===== config.mk =====
export PLATFORM = ihp-sg13g2
export DESIGN_NAME = chunk_pingpong_sched
export DESIGN_NICKNAME = d
export VERILOG_FILES = /design/src/rtl/chunk_pingpong_sched.sv
export SDC_FILE = /design/constraint.sdc
export NUM_CORES = 1
export LEC_CHECK = 0
export BUFFER_PORTS_ARGS = -buffer_cell sg13g2_buf_4
export CORE_MARGIN = 25
export CORE_UTILIZATION = 56
export CTS_CLUSTER_SIZE = 6
export DETAILED_ROUTE_END_ITERATION = 16
export HOLD_SLACK_MARGIN = 0.15
export PLACE_DENSITY = 0.83
export SKIP_LAST_GASP = 1
export SLEW_MARGIN = 25
export SYNTH_ARGS = -nofsm -noshare
export SYNTH_HDL_FRONTEND = slang
export SYNTH_SLANG_ARGS = --single-unit

===== constraint.sdc =====
create_clock -name clk -period 2.4 [get_ports clk]
set_input_delay 0.24 -clock clk [delete_from_list [all_inputs] [get_ports clk]]
set_output_delay 0.24 -clock clk [all_outputs]
set_load 0.005 [all_outputs]

===== src/rtl/chunk_pingpong_sched.sv =====
// rtl/chunk_pingpong_sched.sv - ping-pong BRAM bank scheduler overlapping DDR load/writeback with LBM compute
module chunk_pingpong_sched #(
    parameter int ADDR_W = 12,
    parameter int CNT_W  = 16
) (
    input  logic              clk,
    input  logic              rst,
    input  logic              start,
    input  logic [CNT_W-1:0]  num_chunks,
    input  logic              ddr_done,
    input  logic              lbm_done,
    input  logic [ADDR_W-1:0] ddr_addr,
    input  logic [ADDR_W-1:0] lbm_addr,
    input  logic              ddr_wen,
    input  logic              lbm_wen,
    output logic [ADDR_W-1:0] bank0_addr,
    output logic [ADDR_W-1:0] bank1_addr,
    output logic              bank0_we,
    output logic              bank1_we,
    output logic              xfer_bank,
    output logic              ddr_start,
    output logic              ddr_ld,
    output logic              ddr_wb,
    output logic [CNT_W-1:0]  ld_chunk,
    output logic [CNT_W-1:0]  wb_chunk,
    output logic [CNT_W-1:0]  lbm_chunk,
    output logic              lbm_start,
    output logic              busy,
    output logic              done
);

    typedef enum logic [2:0] {S_IDLE, S_FILL, S_RUN, S_FLUSH, S_DONE} state_t;

    state_t             state, state_nx;
    logic [CNT_W-1:0]   n_reg, n_nx;
    logic [CNT_W-1:0]   phase, phase_nx;
    logic               ddr_ok, ddr_ok_nx, lbm_ok, lbm_ok_nx;
    logic               xfer_nx, ddr_start_nx, ddr_ld_nx, ddr_wb_nx, lbm_start_nx, busy_nx, done_nx;
    logic [CNT_W-1:0]   ld_chunk_nx, wb_chunk_nx, lbm_chunk_nx;
    logic               go_run;
    logic [CNT_W-1:0]   k_nx;
    logic               bank_en;

    always_ff @(posedge clk or posedge rst) begin
        if (rst) begin
            state     <= S_IDLE;
            n_reg     <= '0;
            phase     <= '0;
            ddr_ok    <= 1'b0;
            lbm_ok    <= 1'b0;
            xfer_bank <= 1'b0;
            ddr_start <= 1'b0;
            ddr_ld    <= 1'b0;
            ddr_wb    <= 1'b0;
            ld_chunk  <= '0;
            wb_chunk  <= '0;
            lbm_chunk <= '0;
            lbm_start <= 1'b0;
            busy      <= 1'b0;
            done      <= 1'b0;
        end else begin
            state     <= state_nx;
            n_reg     <= n_nx;
            phase     <= phase_nx;
            ddr_ok    <= ddr_ok_nx;
            lbm_ok    <= lbm_ok_nx;
            xfer_bank <= xfer_nx;
            ddr_start <= ddr_start_nx;
            ddr_ld    <= ddr_ld_nx;
            ddr_wb    <= ddr_wb_nx;
            ld_chunk  <= ld_chunk_nx;
            wb_chunk  <= wb_chunk_nx;
            lbm_chunk <= lbm_chunk_nx;
            lbm_start <= lbm_start_nx;
            busy      <= busy_nx;
            done      <= done_nx;
        end
    end

    always_comb begin
        state_nx     = state;
        n_nx         = n_reg;
        phase_nx     = phase;
        ddr_ok_nx    = ddr_ok;
        lbm_ok_nx    = lbm_ok;
        xfer_nx      = xfer_bank;
        ddr_start_nx = 1'b0;
        lbm_start_nx = 1'b0;
        done_nx      = 1'b0;
        ddr_ld_nx    = ddr_ld;
        ddr_wb_nx    = ddr_wb;
        ld_chunk_nx  = ld_chunk;
        wb_chunk_nx  = wb_chunk;
        lbm_chunk_nx = lbm_chunk;
        busy_nx      = busy;
        go_run       = 1'b0;
        k_nx         = '0;

        case (state)
            S_IDLE: begin
                if (start) begin
                    n_nx    = num_chunks;
                    xfer_nx = 1'b0;
                    if (num_chunks != '0) begin
                        state_nx     = S_FILL;
                        ddr_start_nx = 1'b1;
                        ddr_ld_nx    = 1'b1;
                        ddr_wb_nx    = 1'b0;
                        ld_chunk_nx  = '0;
                        busy_nx      = 1'b1;
                    end else begin
                        state_nx = S_DONE;
                        done_nx  = 1'b1;
                    end
                end
            end
            S_FILL: begin
                if (ddr_done) begin
                    go_run = 1'b1;
                    k_nx   = CNT_W'(1);
                end
            end
            S_RUN: begin
                // Done pulses from the current cycle count as if already latched
                if ((ddr_ok || ddr_done) && (lbm_ok || lbm_done)) begin
                    if (phase < n_reg) begin
                        go_run = 1'b1;
                        k_nx   = phase + CNT_W'(1);
                    end else begin
                        state_nx     = S_FLUSH;
                        xfer_nx      = ~xfer_bank;
                        ddr_start_nx = 1'b1;
                        ddr_ld_nx    = 1'b0;
                        ddr_wb_nx    = 1'b1;
                        wb_chunk_nx  = n_reg - CNT_W'(1);
                    end
                end else begin
                    ddr_ok_nx = ddr_ok | ddr_done;
                    lbm_ok_nx = lbm_ok | lbm_done;
                end
            end
            S_FLUSH: begin
                if (ddr_done) begin
                    state_nx = S_DONE;
                    done_nx  = 1'b1;
                    busy_nx  = 1'b0;
                end
            end
            S_DONE: begin
                state_nx = S_IDLE;
            end
            default: state_nx = S_IDLE;
        endcase

        if (go_run) begin
            state_nx     = S_RUN;
            phase_nx     = k_nx;
            xfer_nx      = ~xfer_bank;
            lbm_start_nx = 1'b1;
            lbm_chunk_nx = k_nx - CNT_W'(1);
            ddr_ld_nx    = (k_nx < n_reg);
            ld_chunk_nx  = k_nx;
            ddr_wb_nx    = (k_nx >= CNT_W'(2));
            wb_chunk_nx  = (k_nx >= CNT_W'(2)) ? k_nx - CNT_W'(2) : '0;
            ddr_start_nx = ddr_ld_nx | ddr_wb_nx;
            ddr_ok_nx    = ~(ddr_ld_nx | ddr_wb_nx);
            lbm_ok_nx    = 1'b0;
        end
    end

    // Bank ownership follows xfer_bank; writes are blocked whenever no run is active
    assign bank_en    = (state == S_FILL) || (state == S_RUN) || (state == S_FLUSH);
    assign bank0_addr = xfer_bank ? lbm_addr : ddr_addr;
    assign bank1_addr = xfer_bank ? ddr_addr : lbm_addr;
    assign bank0_we   = bank_en & (xfer_bank ? lbm_wen : ddr_wen);
    assign bank1_we   = bank_en & (xfer_bank ? ddr_wen : lbm_wen);

endmodule

===== ihp-sg13g2_excerpts/config.mk =====
# Some lines of ihp-sg13g2/config.mk
# The design's config.mk overrides what is set with ?=.
export DONT_USE_CELLS += \
sg13g2_lgcp_1 \
sg13g2_sighold \
sg13g2_slgcp_1 \
sg13g2_dfrbp_2
export IO_PLACER_V ?= Metal2
export IO_PLACER_H ?= Metal3
export CORE_MARGIN ?= 17.5
export PLACE_DENSITY ?= 0.65
export MIN_ROUTING_LAYER    ?= Metal2
export MAX_ROUTING_LAYER    ?= Metal5

===== ihp-sg13g2_excerpts/tech.lef =====
# Some lines of ihp-sg13g2/lef/sg13g2_tech.lef
LAYER Metal1
  TYPE ROUTING ;
  DIRECTION HORIZONTAL ;
  PITCH 0.42 ;
  WIDTH 0.16 ;
END Metal1
LAYER Metal2
  TYPE ROUTING ;
  DIRECTION VERTICAL ;
  PITCH 0.48 ;
  WIDTH 0.20 ;
END Metal2
LAYER Metal3
  TYPE ROUTING ;
  DIRECTION HORIZONTAL ;
  PITCH 0.42 ;
  WIDTH 0.20 ;
END Metal3
LAYER Metal4
  TYPE ROUTING ;
  DIRECTION VERTICAL ;
  PITCH 0.48 ;
  WIDTH 0.20 ;
END Metal4
LAYER Metal5
  TYPE ROUTING ;
  DIRECTION HORIZONTAL ;
  PITCH 0.42 ;
  WIDTH 0.20 ;
END Metal5
# Some lines of ihp-sg13g2/lef/sg13g2_stdcell.lef
SITE CoreSite
  CLASS CORE ;
  SIZE 0.48 BY 3.78 ;
END CoreSite

===== ihp-sg13g2_excerpts/setRC.tcl =====
# Some lines of ihp-sg13g2/setRC.tcl
# Resistance in kohm and capacitance in pF, per um of wire. Final timing uses extracted values instead.
set_layer_rc -layer Metal2 -resistance 2.53519E-03 -capacitance 1.69121E-04
set_layer_rc -layer Metal3 -resistance 1.54329E-03 -capacitance 1.82832E-04
set_layer_rc -layer Metal4 -resistance 6.31424E-04 -capacitance 1.66454E-04
set_layer_rc -layer Metal5 -resistance 6.84051E-04 -capacitance 8.57431E-05
set_wire_rc -signal -resistance 2.07259E-03 -capacitance 1.73072E-04
set_wire_rc -clock -resistance 2.48603E-03 -capacitance 1.44812E-04

===== ihp-sg13g2_excerpts/cells.lib =====
/* Parts of the Liberty data used for synthesis and timing (excerpt, values as in the source). It
   holds, for a selection of cell families, the type with the most total area after synthesis of run
   1. It also covers part of the worst setup path after synthesis of run 1. Some of that path's arcs
   have their delay table, with only the index points near the path's slews and loads. Of an arc's
   conditions, only those that set its delay on the path are kept. Everything else is left out. */
/* ihp-sg13g2/lib/sg13g2_stdcell_typ_1p20V_25C.lib */
library (sg13g2_stdcell_typ_1p20V_25C) {
  delay_model : table_lookup;
  capacitive_load_unit (1,pf);
  leakage_power_unit : "1pW";
  time_unit : "1ns";
  voltage_unit : "1V";
  input_threshold_pct_fall : 50;
  input_threshold_pct_rise : 50;
  nom_temperature : 25;
  nom_voltage : 1.2;
  output_threshold_pct_fall : 50;
  output_threshold_pct_rise : 50;
  slew_lower_threshold_pct_fall : 20;
  slew_lower_threshold_pct_rise : 20;
  slew_upper_threshold_pct_fall : 80;
  slew_upper_threshold_pct_rise : 80;
  operating_conditions (sg13g2_stdcell_typ_1p20V_25C) {
    process : 1;
    temperature : 25;
    voltage : 1.2;
  }
  lu_table_template (TIMING_DELAY_7x7ds1) {
    variable_1 : input_net_transition;
    variable_2 : total_output_net_capacitance;
  }
  cell (sg13g2_a21oi_1) {
    area : 9.072;
    pin (Y) {
      direction : "output";
      function : "!((A1*A2)+B1)";
      timing () {
        related_pin : "B1";
        timing_sense : negative_unate;
        timing_type : combinational;
        when : "(A1 * !A2)";
        cell_rise (TIMING_DELAY_7x7ds1) {
          index_1 ("0.0186, 0.0966");
          index_2 ("0.001, 0.0234");
          values ( \
            "0.0442518, 0.177882", \
            "0.0714742, 0.213119" \
          );
        }
      }
    }
    pin (A1) {
      direction : "input";
      capacitance : 0.00301392;
    }
    pin (A2) {
      direction : "input";
      capacitance : 0.00304949;
    }
    pin (B1) {
      direction : "input";
      capacitance : 0.00287829;
    }
  }
  cell (sg13g2_and2_1) {
    area : 9.072;
    pin (X) {
      direction : "output";
      function : "(A*B)";
      timing () {
        related_pin : "B";
        timing_sense : positive_unate;
        timing_type : combinational;
        cell_rise (TIMING_DELAY_7x7ds1) {
          index_1 ("0.174, 0.3294");
          index_2 ("0.001, 0.0234");
          values ( \
            "0.12286, 0.19369", \
            "0.153264, 0.226618" \
          );
        }
      }
    }
    pin (A) {
      direction : "input";
      capacitance : 0.00254256;
    }
    pin (B) {
      direction : "input";
      capacitance : 0.00253612;
    }
  }
  cell (sg13g2_buf_16) {
    area : 45.36;
    pin (X) {
      direction : "output";
      function : "A";
      timing () {
        related_pin : "A";
        timing_sense : positive_unate;
        timing_type : combinational;
        cell_rise (TIMING_DELAY_7x7ds1) {
          index_1 ("0.0186, 0.0966");
          index_2 ("0.001, 0.3744, 0.624");
          values ( \
            "0.0559696, 0.129942, 0.174003", \
            "0.09361, 0.168776, 0.212744" \
          );
        }
      }
    }
    pin (A) {
      direction : "input";
      capacitance : 0.0170499;
    }
  }
  cell (sg13g2_dfrbpq_1) {
    area : 48.9888;
    cell_leakage_power : 510.516;
    pin (Q) {
      direction : "output";
      function : "IQ";
    }
    pin (CLK) {
      direction : "input";
      capacitance : 0.00276968;
    }
    pin (D) {
      direction : "input";
      capacitance : 0.00141962;
    }
    pin (RESET_B) {
      direction : "input";
      capacitance : 0.00508666;
    }
    ff (IQ,IQN) {
      clear : "RESET_B'";
      clocked_on : "CLK";
      next_state : "D";
    }
  }
  cell (sg13g2_mux2_1) {
    area : 18.144;
    cell_leakage_power : 246.339;
    pin (X) {
      direction : "output";
      function : "(!S*A0)+(S*A1)";
    }
    pin (A0) {
      direction : "input";
      capacitance : 0.00278055;
    }
    pin (A1) {
      direction : "input";
      capacitance : 0.00288461;
    }
    pin (S) {
      direction : "input";
      capacitance : 0.00505031;
    }
  }
  cell (sg13g2_nand2_1) {
    area : 7.2576;
    cell_leakage_power : 81.2456;
    pin (Y) {
      direction : "output";
      function : "!(A*B)";
    }
    pin (A) {
      direction : "input";
      capacitance : 0.00288593;
    }
    pin (B) {
      direction : "input";
      capacitance : 0.00297812;
    }
  }
  cell (sg13g2_nand4_1) {
    area : 10.8864;
    pin (Y) {
      direction : "output";
      function : "!(A*B*C*D)";
      timing () {
        related_pin : "B";
        timing_sense : negative_unate;
        timing_type : combinational;
        cell_fall (TIMING_DELAY_7x7ds1) {
          index_1 ("0.0186, 0.0966");
          index_2 ("0.001, 0.0234, 0.039");
          values ( \
            "0.0712232, 0.249198, 0.371532", \
            "0.0971045, 0.281225, 0.404159" \
          );
        }
      }
    }
    pin (A) {
      direction : "input";
      capacitance : 0.00287103;
    }
    pin (B) {
      direction : "input";
      capacitance : 0.00301034;
    }
    pin (C) {
      direction : "input";
      capacitance : 0.00302907;
    }
    pin (D) {
      direction : "input";
      capacitance : 0.00299934;
    }
  }
  cell (sg13g2_nor4_2) {
    area : 21.7728;
    pin (Y) {
      direction : "output";
      function : "!(A+B+C+D)";
      timing () {
        related_pin : "C";
        timing_sense : negative_unate;
        timing_type : combinational;
        cell_rise (TIMING_DELAY_7x7ds1) {
          index_1 ("0.0186, 0.0966");
          index_2 ("0.001, 0.0468");
          values ( \
            "0.0914896, 0.366506", \
            "0.115165, 0.392629" \
          );
        }
      }
    }
    pin (A) {
      direction : "input";
      capacitance : 0.00575888;
    }
    pin (B) {
      direction : "input";
      capacitance : 0.00571716;
    }
    pin (C) {
      direction : "input";
      capacitance : 0.00567206;
    }
    pin (D) {
      direction : "input";
      capacitance : 0.00553397;
    }
  }
  cell (sg13g2_o21ai_1) {
    area : 9.072;
    cell_leakage_power : 126.64;
    pin (Y) {
      direction : "output";
      function : "!((A1+A2)*B1)";
    }
    pin (A1) {
      direction : "input";
      capacitance : 0.00337155;
    }
    pin (A2) {
      direction : "input";
      capacitance : 0.0033406;
    }
    pin (B1) {
      direction : "input";
      capacitance : 0.00320963;
    }
  }
  cell (sg13g2_or4_1) {
    area : 14.5152;
    pin (X) {
      direction : "output";
      function : "(A+B+C+D)";
      timing () {
        related_pin : "B";
        timing_sense : positive_unate;
        timing_type : combinational;
        cell_fall (TIMING_DELAY_7x7ds1) {
          index_1 ("0.0186, 0.0966, 0.174, 0.3294");
          index_2 ("0.001, 0.0234, 0.039");
          values ( \
            "0.181325, 0.268258, 0.309495", \
            "0.207851, 0.294941, 0.336359", \
            "0.227657, 0.315357, 0.35701", \
            "0.258387, 0.349032, 0.391333" \
          );
        }
      }
    }
    pin (A) {
      direction : "input";
      capacitance : 0.00258785;
    }
    pin (B) {
      direction : "input";
      capacitance : 0.00249715;
    }
    pin (C) {
      direction : "input";
      capacitance : 0.00246439;
    }
    pin (D) {
      direction : "input";
      capacitance : 0.00238229;
    }
  }
  cell (sg13g2_xnor2_1) {
    area : 14.5152;
    cell_leakage_power : 194.767;
    pin (Y) {
      direction : "output";
      function : "!(A^B)";
    }
    pin (A) {
      direction : "input";
      capacitance : 0.00562179;
    }
    pin (B) {
      direction : "input";
      capacitance : 0.00508831;
    }
  }
}

# After elaboration in Yosys (flattened, before gate mapping)
# Cells that the tools add are included.
# word_totals
reg_bits	92
output_inout_bits	81
wordCells	128
# classes
addsub	4
n_lt_le_gt_ge	3
eq_ne	14
n_mux	63
bitwise	7
reduce_logical	22
# ops
op	count
$mux 16	11
$mux 1	35
$lt 16x16->1	2
$pmux 16 s2	1
$sub 16x1->16 const B	2
$mux 12	2
$mux 3	6
$add 16x1->16 const B	1
$ge 16x2->1 const B	1
$reduce_bool 16->1	1
$sub 16x2->16 const B	1
$ne 3x3->1 const B	5
$pmux 1 s2	7
$ne 2x2->1 const B	6
$pmux 3 s4	1
$reduce_bool 2->1	6
$reduce_and 5->1	2
$reduce_and 4->1	2
$eq 3x2->1 const B	2
$reduce_and 3->1	2
$logic_or 1x1->1	4
$reduce_and 2->1	2
$eq 3x1->1 const B	1
$logic_not 3->1	1
other kinds (5)	9

# Depth between registers and ports, before layout
# Gate-level depths: netlist of run 1.
# depth
depth_word	8
depth_mapped	15
mapped_depth_nobuf	11

# Worst setup path after synthesis of run 1
# No wires, ideal clock.
# synth_path
path_kind	register to register
startpoint	reg phase[3]
endpoint	reg ddr_ok
arrival_time_ns	1.778
path_slack_ns	0.500
stages_incl_launch_ff	14
path_buffers	3
synth_period_minus_slack_ns	1.900
path_cell_list	dfrbpq_1 buf_16 nand4_1 buf_4 nor4_2 and2_1 buf_8 inv_2 a221oi_1 nand4_1 a21oi_1 nand4_1 or4_1 a21oi_2
# synth_between
elab_chain_cells	8
# synth_lines
item	line_no	source
start: declaration	36	logic [CNT_W-1:0] phase, phase_nx;
start signal: assignment	64	phase <= phase_nx;
$add 16x1->16 / $lt 16x16->1 (equally long branches)	128, 126	
$mux 16	126	if (phase < n_reg) begin
$mux 16	125	if ((ddr_ok || ddr_done) && (lbm_ok || lbm_done)) begin
$pmux 16 s2	99	case (state)
$lt 16x16->1 / $ge 16x2->1 (equally long branches)	161, 163	
$or 1x1->1	166	ddr_ok_nx = ~(ddr_ld_nx | ddr_wb_nx);
$not 1->1	166	
$mux 1	155	if (go_run) begin
end signal: assignment	65	ddr_ok <= ddr_ok_nx;
end: declaration	37	logic ddr_ok, ddr_ok_nx, lbm_ok, lbm_ok_nx;
# Several ways; a longest one is shown, not always the timed one.
# A chain may end at the register's enable or synchronous reset.

# Worst setup path after layout of run 1
# layout_path
startpoint	reg phase[2]
endpoint	reg ddr_ld
# layout_between
elab_chain_cells	6
# layout_lines
item	line_no	source
$add 16x1->16 / $lt 16x16->1 (equally long branches)	128, 126	
$mux 16 / $mux 1 (equally long branches)	126	
$mux 16 / $mux 1 (equally long branches)	125	
$pmux 16 s2 / $pmux 1 s2 (equally long branches)	99	
$lt 16x16->1, or another cell as far along	161	ddr_ld_nx = (k_nx < n_reg);
$mux 1 / $reduce_and 5->1 (equally long branches)	n/a	
end signal: assignment	69	ddr_ld <= ddr_ld_nx;
end: declaration	22	output logic ddr_ld,
# Several ways; a longest one is shown, not always the timed one.

# Use of the excerpt's cells after synthesis of run 1
# synth_cell_usage
lib_cell	count	area_um2
dfrbpq_1	92	4507.0
o21ai_1	95	861.8
mux2_1	45	816.5
nand2_1	54	391.9
xnor2_1	25	362.9
a21oi_1	36	326.6
nand4_1	11	119.8
and2_1	10	90.7
nor4_2	3	65.3
or4_1	4	58.1
buf_16	1	45.4
types not in the excerpt (23)	347	3226.9
all cells	723	10872.8

# Cell delays on the worst setup path before layout of run 1
# No wires, ideal clock.
# synth_path_start
path_kind	register to register
launch_clk_at_ns	0.0000
# synth_arcs
lib_cell	arc	edges	input_slew_ns	load_cap_pF	arc_delay_ns
dfrbpq_1	CLK -> Q	rise -> rise	0.0000	0.0173	0.1948
buf_16	A -> X	rise -> rise	0.0798	0.0303	0.0914
nand4_1	D -> Y	rise -> fall	0.0243	0.0036	0.1051
buf_4	A -> X	fall -> fall	0.0835	0.0173	0.1050
nor4_2	C -> Y	fall -> rise	0.0303	0.0228	0.2262
and2_1	B -> X	rise -> rise	0.2514	0.0087	0.1628
buf_8	A -> X	rise -> rise	0.0535	0.0230	0.0815
inv_2	A -> Y	rise -> fall	0.0266	0.0086	0.0286
a221oi_1	A2 -> Y	fall -> rise	0.0207	0.0031	0.1385
nand4_1	C -> Y	rise -> fall	0.1106	0.0028	0.1229
a21oi_1	B1 -> Y	fall -> rise	0.0761	0.0031	0.0774
nand4_1	B -> Y	rise -> fall	0.0622	0.0082	0.1440
or4_1	B -> X	fall -> fall	0.1313	0.0060	0.2362
a21oi_2	A2 -> Y	fall -> rise	0.0520	0.0014	0.0640
# synth_path_end
arrival_time_ns	1.7784
t_required_ns	2.2784
path_slack_ns	0.5000

==> results of run 1 <==
[final cells by class]
type / count / share of cell area, %
Timing Repair Buffer: 232 / 20.2
Multi-Input combinational cell: 516 / 39.7
Clock buffer: 17 / 5.43
Clock inverter: 4 / 0.158
Sequential cell: 92 / 32.6
Inverter: 47 / 1.89
[cell usage in the layout, fill, tap and decap left out, types with 9 or more instances in the layout]
cell type      synthesis  final
buf_4                  7    127
o21ai_1               95     95
dfrbpq_1              92     92
buf_1                 32     82
nand2_1               54     54
inv_1                 44     48
mux2_1                45     45
nor2_1                44     44
a21oi_1               36     36
nand2b_1              26     25
xnor2_1               25     25
nor2b_1               24     24
a22oi_1               23     23
nand3_1               23     23
dlygate4sd3_1          0     18
a21o_1                17     17
buf_16                 1     16
nor3_1                15     15
a221oi_1              14     14
nand4_1               11     11
and2_1                10     10
xor2_1                10     10
nor4_1                10      9
[how the worst max path moves through the flow]
stage,end,slack [ns],startpoint
after detailed placement,xfer_bank$_DFFE_PP0P_,0.14,n_reg[15]$_DFFE_PP0P_
after floorplan,busy$_DFFE_PP0P_,0.36,rst
after CTS,xfer_bank$_DFFE_PP0P_,0.11,n_reg[15]$_DFFE_PP0P_
final,ddr_ld$_DFFE_PP0P_,0.14,phase[2]$_DFFE_PP0P_
after global routing,ddr_ld$_DFFE_PP0P_,0.005,phase[2]$_DFFE_PP0P_
after global placement,xfer_bank$_DFFE_PP0P_,0.22,n_reg[15]$_DFFE_PP0P_
[where the power goes]
group	switching (mW)	internal, mW
combinational	1.33	1.26
clock	0.464	1.00
sequential	0.316	2.76
[layer usage]
metal	up-vias	global-route usage (%)	part of all wire, %
Metal5	-	0	0.38
Metal4	13	0.728	7.3
Metal3	316	16.5	47
Metal2	2873	24.3	46
Metal1	2939	-	-
[logic make-up after synthesis]
logic type / Yosys count / synth area share (%)
and+or+nand+nor: 247 / 20.4
AOI/OAI and AO/OA: 189 / 17.6
buffers and inverters: 115 / 8.36
DFF: 92 / 41.5
muxes: 45 / 7.51
xor gates and xnor gates: 35 / 4.67
[worst min-delay path, stage by stage, from the launching register on]
cell	delay, ns
dfrbpq_1	0.17
a21oi_1	0.04
nor2_1	0.03
[timing repair]
action	4_1_cts	5_1_grt
hold buffers	18	0
endpoints found under the hold margin	18	0
endpoints found under the setup margin	0	9
resized for setup	0	3
setup buffers	0	4
[through the flow]
stage | setup WS [ns] | instances
floorplan | 0.364 | 723
global placement | 0.219 | 865
detailed placement | 0.144 | 865
CTS | 0.114 | 904
global route | 0.00535 | 908
finish | 0.143 | 908
==> run metrics, run 1 <==
Remaining DRCs=0; Clk pin slew, worst setup/hold paths=0.03 ns; Yosys cell types=34; max_slew headroom=84.2%; area of the core=0.0189 mm^2; initial cell density of the core=57.6%; total CTS buffers=17; Port Buffers=127; outcome=finished with violations; flop2flop setup slack=0.14 ns; Design Power=7.13 mW; Critical Path AT=2.42 ns; initial antenna violation count=0; critical path depth=11; worst hold stages=2; Multi-input gate area=0.00547 mm^2; most frequent cell after synthesis=o21ai_1; hold path endpoint=lbm_ok$_DFFE_PP0P_; vias in the first global route=6,083; DRT iter0 DRCs=492; violated checks=max-fanout violations; root buffer cell=buf_8; CP Buf/Inv Count=1; Tightest Pin Transition=0.397 ns; syn_nets=770; total wire length=27,300 um; Final TNS setup=0 ns; ANT cells=0; Slew Viols, Final=0; top post-synthesis cells by area=dfrbpq_1 (41%), o21ai_1 (7.9%), mux2_1 (7.5%); GRT overflow=0; TritonRoute pass-1 iters=5; Routed wire per std cell=30.1 um; Site Rows=36; Period Utilization, post-route=94.0%; vias per cell=6.76; Period minus WS final=2.26 ns; height of the die=189 um; DR vias=6,141; Detail Placement HPWL=22,000 um; Die Span X=189 um; VDD IR-drop max=10.3 mV; Layout area overhead=27.0%; number of top-level pins=128; final design utilization=73.1%; Hold Path Origin=lbm_ok$_DFFE_PP0P_; GP Congestion=0.636; R2R Path End=ddr_ld$_DFFE_PP0P_; CP most frequent cell=a221oi_1; clk buf depth=2; tapcell count=0; placed inst area=0.0127 mm^2; Slowest Stage Delay on Critical Path=0.27 ns; Top Family by Delay on Critical Path=simple AND/OR/NAND/NOR gates; H-tree levels=4; crit path cell chain=buf_2 > and4_1 > nand2b_2 > nor2_2 > nand3_1 > nand2_1 > o21ai_1 > a221oi_1 > nand4_1 > nor4_2 > a221oi_1; Layout Skew=0.00656 ns; post-route cell area=0.0138 mm^2; worst r2r src=phase[2]$_DFFE_PP0P_; PwrDens=517 mW/mm^2; register area=0.00451 mm^2; nature of the critical path startpoint=register; DIE AREA=0.0359 mm^2; CTS sink count=92; Setup violations, final=0; Layout fillers=819; Metal3 WL post-DR=12,700 um; hold_ws=0.279 ns; critical-path maximum fanout=8; Avg Cell Area, Syn=15.0 um^2; first-pass GRT wire length=42,300 um; Synth Cell Area=0.0109 mm^2; top post-synthesis cells by count=o21ai_1 (95), dfrbpq_1 (92), nand2_1 (54), mux2_1 (45); Skew-Pair Late Insertion Delay=0.30 ns; RSZ-0062 raised after global routing=no; largest net degree at the start of global routing=17; Leak=435 nW; Hold Vio Cnt, Final=0; Yosys reg bits=92; DRT Metal2 WL=12,500 um; max-fanout violation count=1; top cell type's share of synthesized area=41.5%; Max-cap violations=0; nets=953; YS warnings=1; cell count after synthesis=723; share of cells above drive strength 1=18.2%; Hold Crit Class=register to register; critical path class=register to register; reg2reg path depth=11; area leader, netlist=dfrbpq_1; element type at the critical path end=register; antenna-violating nets left=0; CTS tree=done; register area share after synthesis=41.5%; Crit path required time=2.56 ns; slowest stage cell, crit path=and4_1; Metal4 wire len=1990 um; Post-synth top flop=dfrbpq_1; Max Clk Rate=443 MHz; All-Layer GR Usage=10.2%
No activity file was read; power rests on OpenSTA's default activity.
==> run 2, diff against run 1 <==
==> constraint.sdc (replaced) <==
create_clock -name clk -period 2.4 [get_ports clk]
set_input_delay 0 -clock clk [delete_from_list [all_inputs] [get_ports clk]]
set_output_delay 0 -clock clk [all_outputs]
set_load 0.005 [all_outputs]
==> run metrics, run 2 (synthesized netlist as in run 1, its figures left out) <==
initial cell density of the core=57.6%; PwrDens=516 mW/mm^2; nature of the critical path startpoint=register; hold_ws=0.172 ns; worst hold stages=4; max-fanout violation count=1; crit path cell chain=buf_1 > nor2b_1 > a21oi_1 > a221oi_1 > o21ai_1 > a21o_1 > a21oi_1 > buf_1 > nand3b_1 > xnor2_1 > a221oi_1 > a21oi_1; register area=0.00451 mm^2; Top Family by Delay on Critical Path=compound AO/OA/AOI/OAI gates; Max-cap violations=0; All-Layer GR Usage=10.2%; critical path class=register to register; critical path depth=12; GRT overflow=0; reg2reg path depth=12; height of the die=189 um; R2R Path End=wb_chunk[9]$_DFFE_PP0P_; Setup violations, final=0; clk buf depth=2; Hold Vio Cnt, Final=0; violated checks=max-fanout violations; Clk pin slew, worst setup/hold paths=0.03 ns; Hold Crit Class=primary input to register; Layout Cells excl Fill=909; element type at the critical path end=register; critical-path maximum fanout=7; Die Span X=189 um; Site Rows=36; antenna-violating nets left=0; tapcell count=0; Period Utilization, post-route=94.7%; flop2flop setup slack=0.13 ns; Slowest Stage Delay on Critical Path=0.32 ns; Layout area overhead=27.0%; Remaining DRCs=0; ANT cells=0; DRT iter0 DRCs=358; Final TNS setup=0 ns; CTS sink count=92; Max Clk Rate=440 MHz; outcome=finished with violations; Metal3 WL post-DR=12,700 um; Layout Skew=0.00552 ns; dpl cells=863; Tightest Pin Transition=0.403 ns; CP most frequent cell=a21oi_1; vias in the first global route=5,999; largest net degree at the start of global routing=17; DR vias=6,100; slowest stage cell, crit path=nand3b_1; Multi-input gate area=0.00546 mm^2; commonest non-fill, non-tap cell in the layout=buf_4; Critical Path Source=phase[2]$_DFFE_PP0P_; Critical Path AT=2.44 ns; Skew-Pair Late Insertion Delay=0.30 ns; Routed wire per std cell=30.0 um; most frequent cells in the layout=buf_4 (128), o21ai_1 (95), dfrbpq_1 (92), buf_1 (83), nand2_1 (54); DIE AREA=0.0359 mm^2; TritonRoute pass-1 iters=4; share of cells above drive strength 1=17.8%; Layout fillers=813; worst r2r src=phase[2]$_DFFE_PP0P_; Metal4 wire len=1770 um; RSZ-0062 raised after global routing=no; nets=954; Period minus WS final=2.27 ns; CTS tree=done; Detail Placement HPWL=21,900 um; CP Buf/Inv Count=2; number of top-level pins=128; vias per cell=6.71; total CTS buffers=17; Leak=439 nW; Port Buffers=127; Slew Viols, Final=0; VDD IR-drop max=9.99 mV; area of the core=0.0189 mm^2; H-tree levels=4; DRT Metal2 WL=12,700 um; total wire length=27,300 um; root buffer cell=buf_8; Crit path required time=2.57 ns; GP Congestion=0.630; max_slew headroom=83.9%; CP Capture Point=wb_chunk[9]$_DFFE_PP0P_; first-pass GRT wire length=42,000 um; initial antenna violation count=0
==> run 2: changes by cell type in the layout (fill, tap and decap cells not counted) <==
| cell | before | now |
|---|---|---|
| nor4_2 | 4 | 3 |
| buf_8 | 2 | 1 |
| dlygate4sd3_1 | 18 | 20 |
| nor4_1 | 9 | 10 |
| buf_2 | 4 | 2 |
| buf_1 | 82 | 83 |
| buf_4 | 127 | 128 |
==> run 2: worst register-to-register path, stage delays in order, from the launching register on <==
cell and delay [ns]:
dfrbpq_1 0.22, buf_1 0.15, nor2b_1 0.14, a21oi_1 0.08
a221oi_1 0.18, o21ai_1 0.14, a21o_1 0.19, a21oi_1 0.13
buf_1 0.20, nand3b_1 0.32, xnor2_1 0.17, a221oi_1 0.15
a21oi_1 0.05
==> run 2: how the worst min path moves through the flow <==
stage	startpoint	end	slack (ns)
after detailed placement	lbm_done	lbm_ok$_DFFE_PP0P_	0.20
after global routing	start	done$_DFF_PP0_	0.20
after global placement	lbm_done	lbm_ok$_DFFE_PP0P_	0.19
after CTS	start	done$_DFF_PP0_	0.17
final	start	done$_DFF_PP0_	0.17
after floorplan	lbm_addr[0]	bank0_addr[0]	0.08
==> run 2: what timing repair did <==
item | CTS | global route
hold endpoints to repair | 28 | 0
setup endpoints to repair | 0 | 10
hold buffers | 20 | 0
resized for setup | 0 | 2
setup buffers | 0 | 5
==> run 2: stage by stage <==
step,utilization [%],worst slack (ns),total power [mW],instance area (um^2)
2_1_floorplan,-,0.500,4.57,10900
3_3_place_gp,67.1,0.275,5.50,12700
3_5_place_dp,67.1,0.173,5.59,12700
4_1_cts,72.9,0.134,7.10,13800
5_1_grt,73.1,0.0118,7.46,13800
6_report,73.1,0.128,7.13,13800
==> run 2: area by class of cell <==
class | instances | area share (%)
clock buffer | 17 | 5.43
timing repair buffer | 233 | 20.3
clock inverter | 4 | 0.158
inverter | 47 | 1.89
multi-input combinational | 516 | 39.6
sequential | 92 | 32.6
==> run 2: report_power, final <==
group          internal, mW  switching, mW
logic                  1.26           1.33
registers              2.76          0.304
clock network          1.00          0.466
==> run 2: per-layer routing <==
layer   vias to the layer above  GRT usage, %  share of wire, %
Metal5                        -             0              0.20
Metal4                        4         0.493               6.5
Metal3                      322          16.5                47
Metal2                     2834          24.5                47
Metal1                     2940             -                 -
==> run 3, diff against run 2 <==
--- a/config.mk
+++ b/config.mk
@@ -5,13 +5,13 @@
 export SDC_FILE = /design/constraint.sdc
 export NUM_CORES = 1
 export LEC_CHECK = 0
-export BUFFER_PORTS_ARGS = -buffer_cell sg13g2_buf_4
 export CORE_MARGIN = 25
 export CORE_UTILIZATION = 56
 export CTS_CLUSTER_SIZE = 6
 export DETAILED_ROUTE_END_ITERATION = 16
+export DONT_BUFFER_PORTS = 1
 export HOLD_SLACK_MARGIN = 0.15
-export PLACE_DENSITY = 0.83
+export PLACE_DENSITY = 0.76
 export SKIP_LAST_GASP = 1
 export SLEW_MARGIN = 25
 export SYNTH_ARGS = -nofsm -noshare
==> run metrics, run 3 (synthesized netlist as in run 1, its figures left out) <==
Setup violations, final=0; Detail Placement HPWL=21,300 um; initial antenna violation count=0; reg2reg path depth=10; DRT iter0 DRCs=475; CTS sink count=92; vias in the first global route=5,732; Int Pwr=4.75 mW; Max-cap violations=0; hold path endpoint=bank0_we; Hold Crit Class=primary input to output pin; DIE AREA=0.0359 mm^2; Hold Path Origin=ddr_wen; Routed wire per std cell=34.0 um; violated checks=max-fanout violations; Layout area overhead=16.6%; max_slew headroom=84.6%; Slowest Stage Delay on Critical Path=0.27 ns; All-Layer GR Usage=10.3%; Leak=487 nW; antenna-violating nets left=0; CTS tree=done; Slew Viols, Final=0; Site Rows=36; CP most frequent cell=nand4_1; area of the core=0.0189 mm^2; max-fanout violation count=1; commonest non-fill, non-tap cell in the layout=o21ai_1; critical-path maximum fanout=7; Tightest Pin Transition=0.386 ns; flop2flop setup slack=0.13 ns; slowest stage cell, crit path=dfrbpq_1; R2R Path End=ddr_start$_DFF_PP0_; P_sw=2.08 mW; VDD IR-drop max=6.78 mV; GP Congestion=0.660; Max Clk Rate=441 MHz; nets=871; RSZ-0062 raised after global routing=no; Clk pwr share=21.8%; total wire length=28,100 um; Period Utilization, post-route=94.4%; nature of the critical path startpoint=register; largest net degree at the start of global routing=17; clk buf depth=2; crit path cell chain=nand4_1 > nor4_2 > and2_1 > inv_2 > a221oi_1 > nand4_1 > a21oi_1 > nand4_1 > nor4_2 > o21ai_1; H-tree levels=4; Skew-Pair Late Insertion Delay=0.30 ns; first-pass GRT wire length=42,300 um; TritonRoute pass-1 iters=4; height of the die=189 um; CP Buf/Inv Count=1; Clk pin slew, worst setup/hold paths=0.03 ns; Die Span X=189 um; most frequent cells in the layout=o21ai_1 (95), dfrbpq_1 (92), buf_1 (83), dlygate4sd3_1 (63), nand2_1 (54); ANT cells=0; Layout Skew=0.00854 ns; placed inst area=0.0108 mm^2; Top Family by Delay on Critical Path=simple AND/OR/NAND/NOR gates; total CTS buffers=17; tapcell count=0; outcome=finished with violations; Port Buffers=0; vias per cell=7.21; root buffer cell=buf_8; Critical Path AT=2.43 ns; DR vias=5,956; Remaining DRCs=0; share of cells above drive strength 1=4.36%; Crit path required time=2.56 ns; register share of total power=45.8%; Switching Share=30.4%; number of top-level pins=128; Final TNS setup=0 ns; worst r2r src=phase[3]$_DFFE_PP0P_; Period minus WS final=2.27 ns; initial cell density of the core=57.6%; GRT overflow=0; post-route cell area=0.0127 mm^2; combinational power share=32.5%; critical path class=register to register; worst hold stages=3; element type at the critical path end=register; PwrDens=539 mW/mm^2; Hold Vio Cnt, Final=0
run 3: changes by cell type in the layout (fill, tap and decap cells not counted):
cell	change
a21oi_1	-1
a21oi_2	+1
buf_4	-126
dlygate4sd3_1	+43
nand2b_1	+1
nand2b_2	-1
run 3: timing repair:
| action | 4_1_cts | 5_1_grt |
|---|---|---|
| endpoints found under the hold margin | 67 | 0 |
| hold buffers | 63 | 0 |
| gates resized for setup | 0 | 1 |
| endpoints found under the setup margin | 0 | 26 |
| setup buffers | 0 | 4 |
run 3: worst max path at each step:
stage	from	end	slack, ns	cells past startpoint
5_1_grt	phase[2]$_DFFE_PP0P_	wb_chunk[9]$_DFFE_PP0P_	0.04	12
4_1_cts	state[2]$_DFFE_PP0P_	ddr_start$_DFF_PP0_	0.11	8
6_report	phase[3]$_DFFE_PP0P_	ddr_start$_DFF_PP0_	0.13	10
3_5_place_dp	state[2]$_DFFE_PP0P_	ddr_start$_DFF_PP0_	0.15	8
3_3_place_gp	n_reg[0]$_DFFE_PP0P_	wb_chunk[9]$_DFFE_PP0P_	0.23	11
2_1_floorplan	phase[3]$_DFFE_PP0P_	ddr_ok$_DFFE_PP0P_	0.50	13
run 3: cell type report:
cell class | count | area, um^2
sequential | 92 | 4510
inverter | 47 | 261
clock buffer | 17 | 749
multi-input combinational | 516 | 5460
timing repair buffer | 150 | 1680
fill | 875 | 6200
clock inverter | 4 | 21.8
run 3: power groups by stage:
stage                     Combinational [mW]  Sequential (mW)  Clock, mW
after floorplan                         1.66             2.91          0
after global routing                    2.41             3.19       1.55
after detailed placement                1.96             3.15          0
after CTS                               2.14             3.13       1.49
final                                   2.22             3.13       1.49
after global placement                  1.90             3.13          0
run 3: metal layers:
metal | vias up | global-route usage (%) | wire length, um
Metal1 | 2773 | - | -
Metal2 | 2899 | 24.4 | 13200
Metal3 | 282 | 17.0 | 13300
Metal4 | 2 | 0.555 | 1540
Metal5 | - | 0 | 2
run 3: stage by stage:
stage               hold slack (ns)  power, mW  utilization [%]  instances  setup slack, ns
floorplan                    0.0791       4.57                -        723            0.500
global placement             0.0965       5.03             57.4        738            0.227
detailed placement           0.0949       5.10             57.4        738            0.152
CTS                           0.154       6.76             66.9        822            0.108
global route                  0.161       7.15             67.2        826           0.0384
finish                        0.153       6.83             67.2        826            0.134
run 3: worst reg2reg max path, stage delays in order, from the launching register on:
cell	delay, ns
dfrbpq_1	0.27
nand4_1	0.25
nor4_2	0.27
and2_1	0.24
inv_2	0.08
a221oi_1	0.17
nand4_1	0.15
a21oi_1	0.12
nand4_1	0.23
nor4_2	0.22
o21ai_1	0.12
